**config.mk**
```make
export PLATFORM = ihp-sg13g2
export DESIGN_NAME = gabor_cluster_conv_seq
export DESIGN_NICKNAME = d
export VERILOG_FILES = /design/src/rtl/gabor_cluster_conv_seq.sv
export SDC_FILE = /design/constraint.sdc
export NUM_CORES = 2
export LEC_CHECK = 0
export BUFFER_PORTS_ARGS = -buffer_cell sg13g2_buf_2
export CAP_MARGIN = 10
export CORE_MARGIN = 20
export CORE_UTILIZATION = 65
export DETAILED_ROUTE_END_ITERATION = 8
export PLACE_DENSITY = 0.89
export SLEW_MARGIN = 5
export SYNTH_ARGS = -nofsm -noshare
export SYNTH_HDL_FRONTEND = slang
export SYNTH_SLANG_ARGS = --single-unit
```
**constraint.sdc**
```tcl
create_clock -name clk -period 16.8 [get_ports clk]
set_clock_uncertainty 0.05 [all_clocks]
set_input_delay 3.36 -clock clk [delete_from_list [all_inputs] [get_ports clk]]
set_output_delay 3.36 -clock clk [all_outputs]
set_load 0.005 [all_outputs]
```
**src/rtl/gabor_cluster_conv_seq.sv**
```systemverilog
// gabor_cluster_conv_seq
// Sequential clustered-coefficient Gabor convolution. One KSIZE x KSIZE window
// is accepted per handshake; pixels are summed per coefficient cluster using a
// runtime tap-to-group map, then one time-shared signed multiplier folds the
// group sums into a single full-precision result.
//
// Ports
//   clk, rst_n        clock, synchronous active-low reset
//   win_pix           window pixels, tap t at [t*PIX_W +: PIX_W], row-major
//   tap_group         group id per tap; id >= NUM_GROUPS drops the tap
//   in_valid/in_ready window handshake
//   coef_we/addr/wdata coefficient write port (accepted only in IDLE)
//   coef_err          one-cycle pulse when a write is rejected
//   result            signed sum of coeff[g]*group_sum[g], COEFF_FRAC frac bits
//   out_valid/out_ready result handshake
//
// state | meaning
// IDLE  | ready for a window; coefficient writes allowed
// ACCUM | one tap per cycle added into its group sum
// MAC   | one group per cycle: acc += coeff[g] * group_sum[g]
// OUT   | result held until downstream accepts it
module gabor_cluster_conv_seq #(
   parameter int KSIZE      = 5,
   parameter int NUM_GROUPS = 5,
   parameter int PIX_W      = 8,
   parameter int COEFF_W    = 16,
   parameter int COEFF_FRAC = 8,
   localparam int T      = KSIZE * KSIZE,
   localparam int GID_W  = $clog2(NUM_GROUPS + 1),
   localparam int ADDR_W = $clog2(NUM_GROUPS),
   localparam int SUM_W  = PIX_W + $clog2(T + 1),
   localparam int ACC_W  = COEFF_W + SUM_W + 1 + $clog2(NUM_GROUPS)
) (
   input  logic                     clk,
   input  logic                     rst_n,
   input  logic [T*PIX_W-1:0]       win_pix,
   input  logic [T*GID_W-1:0]       tap_group,
   input  logic                     in_valid,
   output logic                     in_ready,
   input  logic                     coef_we,
   input  logic [ADDR_W-1:0]        coef_addr,
   input  logic [COEFF_W-1:0]       coef_wdata,
   output logic                     coef_err,
   output logic [ACC_W-1:0]         result,
   output logic                     out_valid,
   input  logic                     out_ready
);

   localparam int TAP_W  = (T > 1) ? $clog2(T) : 1;
   localparam int PROD_W = COEFF_W + SUM_W + 1;

   // The result inherits the coefficient binary point; no logic depends on it.
   if (COEFF_FRAC > COEFF_W) begin : g_coeff_frac_out_of_range
   end

   typedef enum logic [1:0] {S_IDLE, S_ACCUM, S_MAC, S_OUT} state_t;

   state_t                    r_state;
   logic [T*PIX_W-1:0]        r_pix;
   logic [T*GID_W-1:0]        r_grp;
   logic [TAP_W-1:0]          r_tap;
   logic [ADDR_W-1:0]         r_gcnt;
   logic [SUM_W-1:0]          r_gsum  [NUM_GROUPS];
   logic [COEFF_W-1:0]        r_coeff [NUM_GROUPS];
   logic [ACC_W-1:0]          r_acc;
   logic                      r_in_ready;
   logic                      r_out_valid;
   logic                      r_err;

   logic [PIX_W-1:0]          w_tap_pix;
   logic [GID_W-1:0]          w_tap_gid;
   logic [COEFF_W-1:0]        w_sel_coeff;
   logic [SUM_W-1:0]          w_sel_sum;
   logic signed [PROD_W-1:0]  w_prod;
   logic                      w_coef_ok;

   assign w_tap_pix = r_pix[r_tap*PIX_W +: PIX_W];
   assign w_tap_gid = r_grp[r_tap*GID_W +: GID_W];

   always_comb begin
      w_sel_coeff = '0;
      w_sel_sum   = '0;
      for (int g = 0; g < NUM_GROUPS; g++) begin
         if (r_gcnt == ADDR_W'(g)) begin
            w_sel_coeff = r_coeff[g];
            w_sel_sum   = r_gsum[g];
         end
      end
   end

   // Group sum is unsigned: a zero MSB makes it a non-negative signed operand.
   assign w_prod = $signed(w_sel_coeff) * $signed({1'b0, w_sel_sum});

   assign w_coef_ok = coef_we && (r_state == S_IDLE) &&
                      (coef_addr < ADDR_W'(NUM_GROUPS));

   always_ff @(posedge clk) begin
      if (!rst_n) begin
         r_state     <= S_IDLE;
         r_pix       <= '0;
         r_grp       <= '0;
         r_tap       <= '0;
         r_gcnt      <= '0;
         r_acc       <= '0;
         r_in_ready  <= 1'b1;
         r_out_valid <= 1'b0;
         r_err       <= 1'b0;
         for (int g = 0; g < NUM_GROUPS; g++) begin
            r_gsum[g]  <= '0;
            r_coeff[g] <= '0;
         end
      end else begin
         r_err <= coef_we && !w_coef_ok;
         // Lands on the same edge as an accept, so that window sees the new value.
         if (w_coef_ok) begin
            for (int g = 0; g < NUM_GROUPS; g++) begin
               if (coef_addr == ADDR_W'(g)) r_coeff[g] <= coef_wdata;
            end
         end
         case (r_state)
            S_IDLE: begin
               if (in_valid) begin
                  r_pix      <= win_pix;
                  r_grp      <= tap_group;
                  r_tap      <= '0;
                  r_acc      <= '0;
                  r_in_ready <= 1'b0;
                  r_state    <= S_ACCUM;
                  for (int g = 0; g < NUM_GROUPS; g++) r_gsum[g] <= '0;
               end
            end
            S_ACCUM: begin
               // Masked ids match no group and are dropped.
               for (int g = 0; g < NUM_GROUPS; g++) begin
                  if (w_tap_gid == GID_W'(g))
                     r_gsum[g] <= r_gsum[g] + SUM_W'(w_tap_pix);
               end
               r_tap <= r_tap + 1'b1;
               if (r_tap == TAP_W'(T - 1)) begin
                  r_gcnt  <= '0;
                  r_state <= S_MAC;
               end
            end
            S_MAC: begin
               r_acc  <= r_acc + {{(ACC_W-PROD_W){w_prod[PROD_W-1]}}, w_prod};
               r_gcnt <= r_gcnt + 1'b1;
               if (r_gcnt == ADDR_W'(NUM_GROUPS - 1)) begin
                  r_out_valid <= 1'b1;
                  r_state     <= S_OUT;
               end
            end
            S_OUT: begin
               if (out_ready) begin
                  r_out_valid <= 1'b0;
                  r_in_ready  <= 1'b1;
                  r_state     <= S_IDLE;
               end
            end
            default: r_state <= S_IDLE;
         endcase
      end
   end

   assign in_ready  = r_in_ready;
   assign out_valid = r_out_valid;
   assign result    = r_acc;
   assign coef_err  = r_err;

endmodule

```
==> summary.md <==
| Metric | Value |
|---|---|
| Status | `complete, but fails checks` |
| Failing checks | `fanout limit` |
| Vias per cell | `6.81` |
| Max Clk Rate | `125 MHz` |
| Worst skew pair latency | `350 ps` |
| MaxCap Viol Count | `0` |
| Area Growth Syn to Fin | `10.8%` |
| Clock transition at path regs | `20 ps` |
| Post-CTS Setup Inserts | `0` |
| Most frequent cells in the layout | `nand2_1 (1028), a21oi_1 (568), dfrbpq_1 (466), tiehi (466), o21ai_1 (418)` |
| Number of warnings issued by yosys | `1` |
| Dpl cells | `5773` |
| Tapcells | `0` |
| Vias in the first global route | `36800` |
| Worst hold slack | `248 ps` |
| Initial antenna violation count | `6` |
| Post-route ant nets | `0` |
| Overall Global Routing Usage | `0.163` |
| Port bufs | `334` |
| H-tree Lvls | `4` |
| Synth Instances | `5169` |
| Finished Layout Cells | `5858` |
| Worst Path Arrival | `8150 ps` |
| # DRC | `0` |
| CP endpoint kind | `flip-flop` |
| Tightest Hold Check Type | `flip-flop to flip-flop` |
| Worst path slowest cell | `a221oi_1` |
| Largest net degree at the start of global routing | `17` |
| CTS sink count | `466` |
| HPWL after DPL | `137000 µm` |
| Final worst-path cycle share | `0.476` |
| Leakage | `2210 nW` |
| Most common cell after layout, fill and taps aside | `nand2_1` |
| Share of cells above drive strength 1 | `0.0770` |
| Final Max Slew Viols | `0` |
| TNS Setup | `0 ps` |
| Crit path top cell by count | `o21ai_1` |
| PostCTS Resize Cnt | `0` |
| DIE AREA | `135000 µm²` |
| CTS Hold Bufs | `0` |
| CTS tree | `built` |
| Fin crit period | `7990 ps` |
| Initial Utilization | `0.663` |
| Final Hold Viols | `0` |
| Max VDD drop | `4630 µV` |
| Pre-antenna DRT Iters | `5` |
| Fin nets | `6150` |
| Vias after detailed routing | `39900` |
| First-pass GRT wire length | `264000 µm` |
| Distinct cells, synth | `41` |
| Final setup vio count | `0` |
| Cell Area, Synth | `69800 µm²` |
| Rows | `85` |
| Register bit total from synthesis | `466` |
| Routability cong. | `0.615` |
| Max-fanout violation count | `1` |
| Post-synthesis sequential area ratio | `0.327` |
| RSZ-0062 raised after global routing | `no` |
| Routed wire per std cell | `30.0 µm` |
| Worst EP required | `16960 ps` |
| Max stage delay on crit path | `450 ps` |
| Root buf cell | `buf_16` |
| Avg Cell Area, Syn | `13.5 µm²` |
| Pwr dens | `36.7 nW/µm²` |
| Max-slew headroom | `0.741` |
| Final WL | `176000 µm` |
| Overall Power | `2.84 mW` |
| IO Pins | `335` |
| Max clock buf depth | `3` |
| Die height | `368 µm` |
| DRT iter0 DRCs | `3665` |
| Core region area | `105000 µm²` |
| Category of the most critical setup path | `flip-flop to flip-flop` |
| TritonCTS buffer count | `76` |
| CP Launch Type | `flip-flop` |
| Congestion Overflow GR | `0` |
| Slew @ Worst Pin | `648 ps` |
| Die width | `368 µm` |
| Crit Path Max Fanout | `8` |
-- report_power, final --
group	switching [mW]	total (mW)	internal, mW
sequential	0.0166	1.57	1.55
combinational	0.124	0.202	0.0777
clock	0.355	1.06	0.709
-- cell usage after synthesis, drive strengths merged --
master / n / area (µm²)
a21o: 123 / 1560
a21oi: 581 / 5340
a221oi: 95 / 1380
a22oi: 150 / 1630
and2: 88 / 800
and3: 20 / 254
and4: 7 / 102
buf: 612 / 5600
dfrbpq: 466 / 22800
inv: 119 / 653
mux2: 104 / 1890
mux4: 77 / 2930
nand2: 1031 / 7490
nand2b: 57 / 517
nand3: 107 / 971
nand3b: 16 / 203
nand4: 62 / 675
nor2: 384 / 2810
nor2b: 64 / 595
nor3: 81 / 735
nor4: 23 / 294
o21ai: 418 / 3790
or2: 45 / 408
or3: 29 / 368
or4: 5 / 72.6
tiehi: 1 / 7.26
xnor2: 305 / 4430
xor2: 99 / 1440
-- cell families (layout without fill, tap and decap cells) --
family,Yosys count,count (layout),synth area share
xor+xnor,404,404,0.0840
compound gates,1367,1367,0.196
buf+inv,731,953,0.0896
simple gates,2019,2019,0.234
other cells,1,468,0.000104
flops,466,466,0.327
mux,181,181,0.0691
-- through the flow --
stage / cell area (µm²) / setup slack [ps] / util
6_report: 77300 / 8810 / 0.735
5_1_grt: 77300 / 8210 / 0.735
4_1_cts: 77300 / 9030 / 0.735
3_5_place_dp: 73600 / 9120 / 0.700
3_3_place_gp: 73600 / 9380 / 0.700
2_1_floorplan: 73200 / 11050 / -
-- state kept, by name (all words and copies together), names as in the netlist --
register   flops
coef_err       1
in_ready       1
out_valid      1
r_coeff       80
r_gcnt         3
r_grp         75
r_gsum        65
r_pix        200
r_state        2
r_tap          5
result        33
-- final cells by class --
cell class	count	area, µm²
multi-input combinational	3971	40700
fill	4598	27800
sequential	466	22800
timing repair buffer	751	6060
clock buffer	82	3720
tie	466	3380
inverter	119	653
antenna	2	10.9
clock inverter	1	5.44
-- metal layers --
metal | GRT usage | routed length [µm] | vias up
Metal5 | 0.000599 | 995 | -
Metal4 | 0.0190 | 19700 | 112
Metal3 | 0.237 | 70900 | 2627
Metal2 | 0.417 | 84200 | 18300
Metal1 | - | - | 18900
-- critical path, delay by kind of cell (launching register included) --
| kind | cells | cell delay [ps] |
|---|---|---|
| compound gates | 22 | 4280 |
| xor+xnor | 6 | 1270 |
| buf+inv | 5 | 1120 |
| simple gates | 6 | 630 |
| mux | 2 | 280 |
| flops | 1 | 250 |
-- path summary, 6_finish.rpt --
kind                                startpoint              to  slack (ps)  cells after the start
worst max-delay path                 r_gcnt[0]      result[30]        8810                     41
worst min-delay path            r_coeff[0][10]  r_coeff[0][10]         250                      2
worst max register to register       r_gcnt[0]      result[30]        8810                     41
worst min register to register  r_coeff[0][10]  r_coeff[0][10]         250                      2
(Power assumes the default switching activity.)
